[src/rtl/adc_sample_sequencer.sv]
// Paces single-channel ADC conversions at a fixed rate and converts the offset-binary results to signed samples.
// The samples are buffered in a small FIFO and presented on a valid/ready stream.
module adc_sample_sequencer #(
    parameter int unsigned SAMPLE_PERIOD = 1000,
    parameter int unsigned CHANNEL       = 1,
    parameter int unsigned RSP_TIMEOUT   = 255,
    parameter int unsigned OUT_W         = 16,
    parameter int unsigned FIFO_DEPTH    = 8
) (
    input  logic                        clk,
    input  logic                        rst,
    input  logic                        enable,
    input  logic                        clr_status,
    output logic                        cmd_valid,
    output logic [4:0]                  cmd_channel,
    output logic                        cmd_startofpacket,
    output logic                        cmd_endofpacket,
    input  logic                        cmd_ready,
    input  logic                        rsp_valid,
    input  logic [4:0]                  rsp_channel,
    input  logic [11:0]                 rsp_data,
    input  logic                        rsp_startofpacket,
    input  logic                        rsp_endofpacket,
    output logic                        sample_valid,
    output logic [OUT_W-1:0]            sample_data,
    input  logic                        sample_ready,
    output logic [$clog2(FIFO_DEPTH):0] fifo_level,
    output logic                        overflow,
    output logic                        missed_tick,
    output logic                        timeout
);

    localparam int unsigned CNT_W  = $clog2(SAMPLE_PERIOD);
    localparam int unsigned TO_W   = $clog2(RSP_TIMEOUT + 1);
    localparam int unsigned ADDR_W = $clog2(FIFO_DEPTH);
    localparam int unsigned LVL_W  = ADDR_W + 1;

    typedef enum logic [1:0] {
        S_IDLE      = 2'd0,
        S_WAIT_TICK = 2'd1,
        S_ISSUE     = 2'd2,
        S_WAIT_RSP  = 2'd3
    } state_e;

    state_e              state_q, state_d;
    logic [CNT_W-1:0]    tick_cnt_q, tick_cnt_d;
    logic                tick;
    logic [TO_W-1:0]     to_cnt_q, to_cnt_d;
    logic                cmd_valid_q, cmd_valid_d;
    logic                handshake, rsp_hit, rsp_expire, missed_set;

    logic signed [11:0]  code_s;
    logic [OUT_W-1:0]    conv_sample;
    logic                cap_vld_q;
    logic [OUT_W-1:0]    cap_data_q;

    logic [OUT_W-1:0]    mem_q [FIFO_DEPTH];
    logic [ADDR_W-1:0]   wr_ptr_q, wr_ptr_d, rd_ptr_q, rd_ptr_d;
    logic [LVL_W-1:0]    level_q, level_d;
    logic                sample_valid_q;
    logic [OUT_W-1:0]    sample_data_q, head_d;
    logic                pop, full, push_ok, overflow_set;

    logic                overflow_q, missed_tick_q, timeout_q;
    logic                unused_rsp_framing;

    assign unused_rsp_framing = rsp_startofpacket ^ rsp_endofpacket;

    assign cmd_channel       = 5'(CHANNEL);
    assign cmd_startofpacket = 1'b1;
    assign cmd_endofpacket   = 1'b1;
    assign cmd_valid         = cmd_valid_q;
    assign sample_valid      = sample_valid_q;
    assign sample_data       = sample_data_q;
    assign fifo_level        = level_q;
    assign overflow          = overflow_q;
    assign missed_tick       = missed_tick_q;
    assign timeout           = timeout_q;

    // Sample-rate counter; parked at zero while disabled so the first tick is a full period away.
    assign tick = (tick_cnt_q == CNT_W'(SAMPLE_PERIOD - 1));

    always_comb begin
        tick_cnt_d = tick_cnt_q + CNT_W'(1);
        if (!enable || tick) begin
            tick_cnt_d = '0;
        end
    end

    always_ff @(posedge clk) begin
        if (rst) begin
            tick_cnt_q <= '0;
        end else begin
            tick_cnt_q <= tick_cnt_d;
        end
    end

    // Transaction events decoded from the current state.
    always_comb begin
        handshake  = (state_q == S_ISSUE) && cmd_ready;
        rsp_hit    = (state_q == S_WAIT_RSP) && rsp_valid && (rsp_channel == 5'(CHANNEL));
        rsp_expire = (state_q == S_WAIT_RSP) && !rsp_hit && (to_cnt_q == TO_W'(RSP_TIMEOUT));
        missed_set = tick && ((state_q == S_ISSUE) || (state_q == S_WAIT_RSP));
    end

    always_ff @(posedge clk) begin
        if (rst) begin
            state_q <= S_IDLE;
        end else begin
            state_q <= state_d;
        end
    end

    always_comb begin
        state_d = state_q;
        case (state_q)
            S_IDLE: begin
                if (enable) begin
                    state_d = S_WAIT_TICK;
                end
            end
            S_WAIT_TICK: begin
                if (!enable) begin
                    state_d = S_IDLE;
                end else if (tick) begin
                    state_d = S_ISSUE;
                end
            end
            S_ISSUE: begin
                if (handshake) begin
                    state_d = S_WAIT_RSP;
                end
            end
            S_WAIT_RSP: begin
                if (rsp_hit || rsp_expire) begin
                    state_d = enable ? S_WAIT_TICK : S_IDLE;
                end
            end
            default: state_d = S_IDLE;
        endcase
    end

    // cmd_valid is registered from the next state so it tracks the ISSUE state exactly.
    always_comb begin
        cmd_valid_d = (state_d == S_ISSUE);
    end

    always_ff @(posedge clk) begin
        if (rst) begin
            cmd_valid_q <= 1'b0;
        end else begin
            cmd_valid_q <= cmd_valid_d;
        end
    end

    // Response wait counter, restarted by each accepted command and saturating at the limit.
    always_comb begin
        to_cnt_d = to_cnt_q;
        if (handshake) begin
            to_cnt_d = '0;
        end else if ((state_q == S_WAIT_RSP) && (to_cnt_q != TO_W'(RSP_TIMEOUT))) begin
            to_cnt_d = to_cnt_q + TO_W'(1);
        end
    end

    always_ff @(posedge clk) begin
        if (rst) begin
            to_cnt_q <= '0;
        end else begin
            to_cnt_q <= to_cnt_d;
        end
    end

    // Offset binary to two's complement: flip the MSB, then sign-extend.
    assign code_s      = {~rsp_data[11], rsp_data[10:0]};
    assign conv_sample = OUT_W'(code_s);

    always_ff @(posedge clk) begin
        if (rst) begin
            cap_vld_q  <= 1'b0;
            cap_data_q <= '0;
        end else begin
            cap_vld_q  <= rsp_hit;
            cap_data_q <= conv_sample;
        end
    end

    // A push into a full FIFO is accepted only when the head is leaving in the same cycle.
    always_comb begin
        pop          = sample_valid_q && sample_ready;
        full         = (level_q == LVL_W'(FIFO_DEPTH));
        push_ok      = cap_vld_q && (!full || pop);
        overflow_set = cap_vld_q && full && !pop;
        wr_ptr_d     = wr_ptr_q;
        rd_ptr_d     = rd_ptr_q;
        level_d      = level_q;
        if (push_ok) begin
            wr_ptr_d = wr_ptr_q + ADDR_W'(1);
        end
        if (pop) begin
            rd_ptr_d = rd_ptr_q + ADDR_W'(1);
        end
        case ({push_ok, pop})
            2'b10:   level_d = level_q + LVL_W'(1);
            2'b01:   level_d = level_q - LVL_W'(1);
            default: level_d = level_q;
        endcase
        // The entry being written becomes the head when it lands where the read pointer is going.
        head_d = (push_ok && (wr_ptr_q == rd_ptr_d)) ? cap_data_q : mem_q[rd_ptr_d];
    end

    always_ff @(posedge clk) begin
        if (push_ok) begin
            mem_q[wr_ptr_q] <= cap_data_q;
        end
    end

    always_ff @(posedge clk) begin
        if (rst) begin
            wr_ptr_q       <= '0;
            rd_ptr_q       <= '0;
            level_q        <= '0;
            sample_valid_q <= 1'b0;
            sample_data_q  <= '0;
        end else begin
            wr_ptr_q       <= wr_ptr_d;
            rd_ptr_q       <= rd_ptr_d;
            level_q        <= level_d;
            sample_valid_q <= (level_d != '0);
            sample_data_q  <= head_d;
        end
    end

    // Sticky status; a set event in the same cycle as clr_status keeps the flag set.
    always_ff @(posedge clk) begin
        if (rst) begin
            overflow_q    <= 1'b0;
            missed_tick_q <= 1'b0;
            timeout_q     <= 1'b0;
        end else begin
            overflow_q    <= (overflow_q    && !clr_status) || overflow_set;
            missed_tick_q <= (missed_tick_q && !clr_status) || missed_set;
            timeout_q     <= (timeout_q     && !clr_status) || rsp_expire;
        end
    end

endmodule

[config.mk]
export PLATFORM = ihp-sg13g2
export DESIGN_NAME = adc_sample_sequencer
export DESIGN_NICKNAME = d
export VERILOG_FILES = /design/src/rtl/adc_sample_sequencer.sv
export SDC_FILE = /design/constraint.sdc
export NUM_CORES = 1
export LEC_CHECK = 0
export BUFFER_PORTS_ARGS = -buffer_cell sg13g2_buf_2
export CORE_MARGIN = 20
export CORE_UTILIZATION = 46
export DETAILED_ROUTE_END_ITERATION = 10
export PLACE_DENSITY = 0.72
export RECOVER_POWER = 50
export SLEW_MARGIN = 20
export SYNTH_ARGS = -nofsm -noshare
export SYNTH_HDL_FRONTEND = slang
export SYNTH_SLANG_ARGS = --single-unit
[constraint.sdc]
create_clock -name clk -period 2 [get_ports clk]
set_input_delay 0.4 -clock clk [delete_from_list [all_inputs] [get_ports clk]]
set_output_delay 0.4 -clock clk [all_outputs]
set_load 0.005 [all_outputs]
Yosys cells after proc, flatten, opt, wreduce, memory -nomap -nowiden
Memory sizes are Yosys's and may differ from the RTL's. A register that Yosys moved wholly into a read port is not among the register bits.
Index checks and enable logic that the tools add are counted.
{"block": "op_classes", "addsub": 6, "eq_ne": 11, "mux": 11, "n_bitwise": 1, "reduce_logical": 30}
{"cell": "$logic_and 1x1->1", "count": 14}
{"cell": "$add 10x1->10 const B", "count": 1}
{"cell": "$eq 10x10->1 const B", "count": 1}
{"cell": "$mux 2", "count": 5}
{"cell": "$add 8x1->8 const B", "count": 1}
{"cell": "$eq 2x2->1 const B", "count": 4}
{"cell": "$eq 8x8->1 const B", "count": 1}
{"cell": "$ne 8x8->1 const B", "count": 1}
{"cell": "$pmux 2 s4", "count": 1}
{"cell": "$pmux 4 s2", "count": 1}
{"cell": "$logic_or 1x1->1", "count": 7}
{"cell": "$add 3x1->3 const B", "count": 2}
{"cell": "$eq 5x1->1 const B", "count": 1}
{"cell": "$logic_not 1->1", "count": 5}
{"cell": "$add 4x1->4 const B", "count": 1}
{"cell": "$eq 2x1->1 const B", "count": 2}
{"cell": "$eq 4x4->1 const B", "count": 1}
{"cell": "$reduce_bool 4->1", "count": 1}
{"cell": "$reduce_or 2->1", "count": 2}
{"cell": "$sub 4x1->4 const B", "count": 1}
{"cell": "$mux 1", "count": 3}
{"cell": "$mux 3", "count": 1}
{"cell": "$logic_not 2->1", "count": 1}
{"cell": "$not 1->1", "count": 1}
{"block": "word_totals", "regBits": 48, "ramBits": 128, "out_inout_bits": 32, "elab_cells": 73, "n_memories": 1}
{"memory": "mem_q", "depth": 8, "width": 16, "rd": 1, "rd_ports_with_merged_regs": 1, "write_ports": 1, "line": "57", "text": "logic [OUT_W-1:0] mem_q [FIFO_DEPTH];"}

Depth between registers and ports, before layout
{"block": "logic_depth", "depth_word": 10, "mapped_depth": 10}

Worst setup path after synthesis
OpenSTA, ideal clock, no wires.
{"block": "synth_timing", "path_kind": "input -> register", "from": "input sample_ready", "to": "register sample_data_q[0] (netlist: sample_data[0]), read port of mem_q", "setup_time_ps": 126, "arrival_ps": 1384, "required_time_ps": 1874, "path_slack_ps": 489, "stages": 9, "path_cell_list": "and2_1 -> xnor2_1 -> buf_2 -> buf_2 -> buf_2 -> o21ai_1 -> o21ai_1 -> nand3b_1 -> a21oi_1"}
{"block": "synth_between", "elab_chain_cells": 2}
{"item": "start: declaration", "line": "26", "text": "input logic sample_ready,"}
{"item": "$logic_and 1x1->1", "line": "190", "text": "pop = sample_valid_q && sample_ready;"}
{"item": "$mux 3", "line": "200", "text": "if (pop) begin"}
{"item": "end: declaration", "line": "61", "text": "logic [OUT_W-1:0] sample_data_q, head_d;"}
No other way between the ends.
A chain may end at the register's enable or synchronous reset.

Worst setup path in the final report
{"block": "layout_timing", "from": "register level_q[2] (netlist: fifo_level[2])", "to": "memory mem_q[3][2]"}
{"block": "layout_between", "elab_chain_cells": 6}
{"item": "start: declaration", "line": "59", "text": "logic [LVL_W-1:0] level_q, level_d;"}
{"item": "start signal: assignment", "line": "228", "text": "level_q <= level_d;"}
{"item": "$eq 4x4->1", "line": "191", "text": "full = (level_q == LVL_W'(FIFO_DEPTH));"}
{"item": "$logic_not 1->1", "line": "192", "text": "push_ok = cap_vld_q && (!full || pop);"}
{"item": "$logic_or 1x1->1", "line": "192"}
{"item": "$logic_and 1x1->1", "line": "192"}
{"item": "$mux 1", "line": "213", "text": "if (push_ok) begin"}
{"item": "$mux 1 (implied by the code)", "line": "214", "text": "mem_q[wr_ptr_q] <= cap_data_q;"}
{"item": "end: declaration", "line": "57"}
No other way between the ends.

==> impl_metrics.tcl <==
set metrics [dict create \
    synth_ff_type "dfrbpq_1" \
    hold_path.startpoint "rsp_data[11]" \
    yosysTopAreaCell "dfrbpq_1" \
    timing.final.crit_share_pct 81.2 \
    grtUsageTotal_pct 6.41 \
    worst-r2r-cell-count 7 \
    crit_path_max_fanout 7 \
    post_cts_resize_count 0 \
    ctsRootBufferMaster "buf_8" \
    endpoint_kind "flip-flop" \
    antenna_cells_inserted 0 \
    finalNonFillerCells 910 \
    io_pins 58 \
    maxSlewViolCount 0 \
    nWellTaps 0 \
    rsz0062_at_grt "no" \
    worst-r2r-setup-slack_ps 380 \
    synth.yosys.warnings 1 \
    place.gp.congestion 0.504 \
    postCtsSetupBuffers 0 \
    die_height_microns 209 \
    numPortBuffers 48 \
    number_of_max_fanout_violations_in_the_final_report 1 \
    fin_crit_ps 1620 \
    h-tree-depth 5 \
    layout.cells.most_common "tiehi" \
    setup_total_negative_slack_ps 0 \
    max_slew_headroom_pct 86.2 \
    dr_total_vias 4849 \
    transition_time_at_the_pin_with_the_least_slew_margin_ps 346 \
    data_required_time_of_the_worst_path_ps 2250 \
    worst_r2r_startpoint "fifo_level[2]" \
    synth.lib_cells_used.distinct 33 \
    worst_min_delay_path_class "in -> reg" \
    post-route-drc-count 0 \
    final.setup_skew_ps 3.61 \
    worst_ep_arrival_time_ps 1870 \
    hold_path_depth 2 \
    finalHoldViolCount 0 \
    globalRoute.totalOverflow 0 \
    placeableCoreArea_sq_um 28100 \
    clk_path_buf_depth 3 \
    final_nets 934 \
    cts_hold_repair.buffers 0 \
    dieArea_sq_um 43900 \
    postRouteWirelength_microns 20900 \
    dieWidth_microns 209 \
    wl_metal2_microns 11200 \
    drt_iter0_drc 180 \
    floorplan.initialDensity_pct 47.0 \
    powerDensity_nw_per_um2 523 \
    synthesis.instances 647 \
    fmax_ghz 0.615 \
    numPlacedInstances 857 \
    dp_hpwl_microns 15500 \
    peakVddDrop_mv 6.53 \
    number_of_antenna_violations_at_the_first_check_in_global_routing 0 \
    synth.top_cells.by_area "dfrbpq_1 58%, mux2_1 12%, mux4_1 3.2%, nor2_1 2.8%, a21oi_1 2.7%" \
    ys_seq_area_share_pct 57.9 \
    category_of_the_most_critical_setup_path "reg -> reg" \
    grt_pass1_wl_microns 32600 \
    outcome "finished with violations" \
    avgSynthCellArea_sq_um 20.4 \
    cts_sinks 156 \
    setup_viol 0 \
    failed_checks "fanout limit" \
    clkSlewWorstSetupHoldPaths_ps 30 \
    fillCellCount 1424 \
    layout_common_cells "159 x tiehi, 156 x dfrbpq_1, 88 x mux2_1" \
    cellLeakagePower_nw 845 \
    rr_endpoint "mem_q[3][2]" \
    dr_wl_metal4_microns 220 \
    worst_skew_pair.late_latency_ps 370 \
    routed_wire_length_per_instance_microns 23.0 \
    min_to "cap_data_q[11]" \
    std_cell_rows 44 \
    drive_gt1_share_pct 8.79 \
    clock_tree_from_tritoncts "built" \
    drt-vias-per-instance 5.33 \
    antenna_left 0 \
    number_of_optimization_iterations_in_the_first_detailed_route_pass 5 \
    syn2layout_area_growth_pct 22.8 \
    synth.cell_area_sq_um 13200 \
    pin_count_of_the_biggest_net_entering_global_routing 17 \
    yosys_register_bits 156 \
    yosys.area.top_type_share_pct 57.9 \
    max_cap_violations 0 \
    tritoncts.num_buffers 49 \
    first_global_vias 5111 \
    metal3WireLength_microns 9500 \
    start_kind "flip-flop" \
]
kinds of logic after synthesis:
kind of cell / Yosys count / synth area share, %
other cells: 2 / 0.110
compound gates: 90 / 6.48
mux: 99 / 15.3
simple gates: 181 / 11.8
xor+xnor: 28 / 3.08
buf+inv: 91 / 5.36
flops: 156 / 57.9
Yosys cell counts (5+ instances only):
cell type and n:
o21ai_1 37, buf_2 18, nor3_1 9, buf_1 41, nand2_1 46, nor2b_1 20
mux4_1 11, xnor2_1 16, mux2_1 88, dfrbpq_1 156, a21oi_1 40, a22oi_1 8
nand3b_1 5, or3_1 6, inv_1 26, xor2_1 12, nand4_1 5, nor2_1 51
and2_1 7, nand2b_1 8, nand3_1 14
flip-flops by register name (all words and copies together) (netlist names):
name / cells
cmd_valid: 1
tick_cnt_q: 10
overflow: 1
cap_data_q: 12
timeout: 1
sample_data: 12
wr_ptr_q: 3
cap_vld_q: 1
sample_valid: 1
state_q: 2
missed_tick: 1
rd_ptr_q: 3
fifo_level: 4
to_cnt_q: 8
mem_q: 96
power breakdown:
part	internal, mW	switching, mW
Combinational	0.346	0.349
Sequential	4.34	0.0476
Clock	2.37	1.02
worst max-delay path, cell delays in order, from the launching register on:
cell and delay (ps):
dfrbpq_1 200, nor3_1 200, nand3_1 230, and2_1 170, nand3_1 70, nand2b_1 230
buf_4 220, mux2_1 180
worst max path at each step:
| stage | start | endpoint | slack, ps |
|---|---|---|---|
| final | fifo_level[2] | mem_q[3][2] | 380 |
| after global routing | sample_valid | sample_data[9] | 210 |
| after CTS | sample_valid | sample_data[9] | 330 |
| after detailed placement | sample_ready | sample_data[9] | 120 |
| after global placement | sample_ready | sample_data[9] | 170 |
| after floorplan | sample_ready | sample_data[0] | 490 |
cell type report:
cell class / instances / area [sq um] / share of cell area, %
Clock buffer: 49 / 1500 / 9.28
Multi-Input combinational cell: 398 / 4830 / 29.8
Inverter: 26 / 142 / 0.873
Clock inverter: 4 / 21.8 / 0.134
Sequential cell: 156 / 7640 / 47.1
Timing Repair Buffer: 114 / 887 / 5.47
Tie cell: 163 / 1180 / 7.30
stage by stage:
step                total power [mW]  setup slack [ps]  util [%]  area [sq um]  hold WS (ps)
floorplan                       4.95               489         -         14400           262
global placement                5.12               171      52.5         14700           275
detailed placement              5.13               122      52.5         14700           286
CTS                             8.54               335      57.9         16300           121
global route                    8.74               215      57.7         16200           113
finish                          8.48               375      57.7         16200           148
routing by layer:
metal / global-route usage (%) / vias to the layer above / part of all wire, %
Metal5: 0 / - / 0
Metal4: 0 / 0 / 1.1
Metal3: 10.7 / 38 / 45
Metal2: 15.5 / 2125 / 54
Metal1: - / 2686 / -
Power figures use the tool's default switching activity.
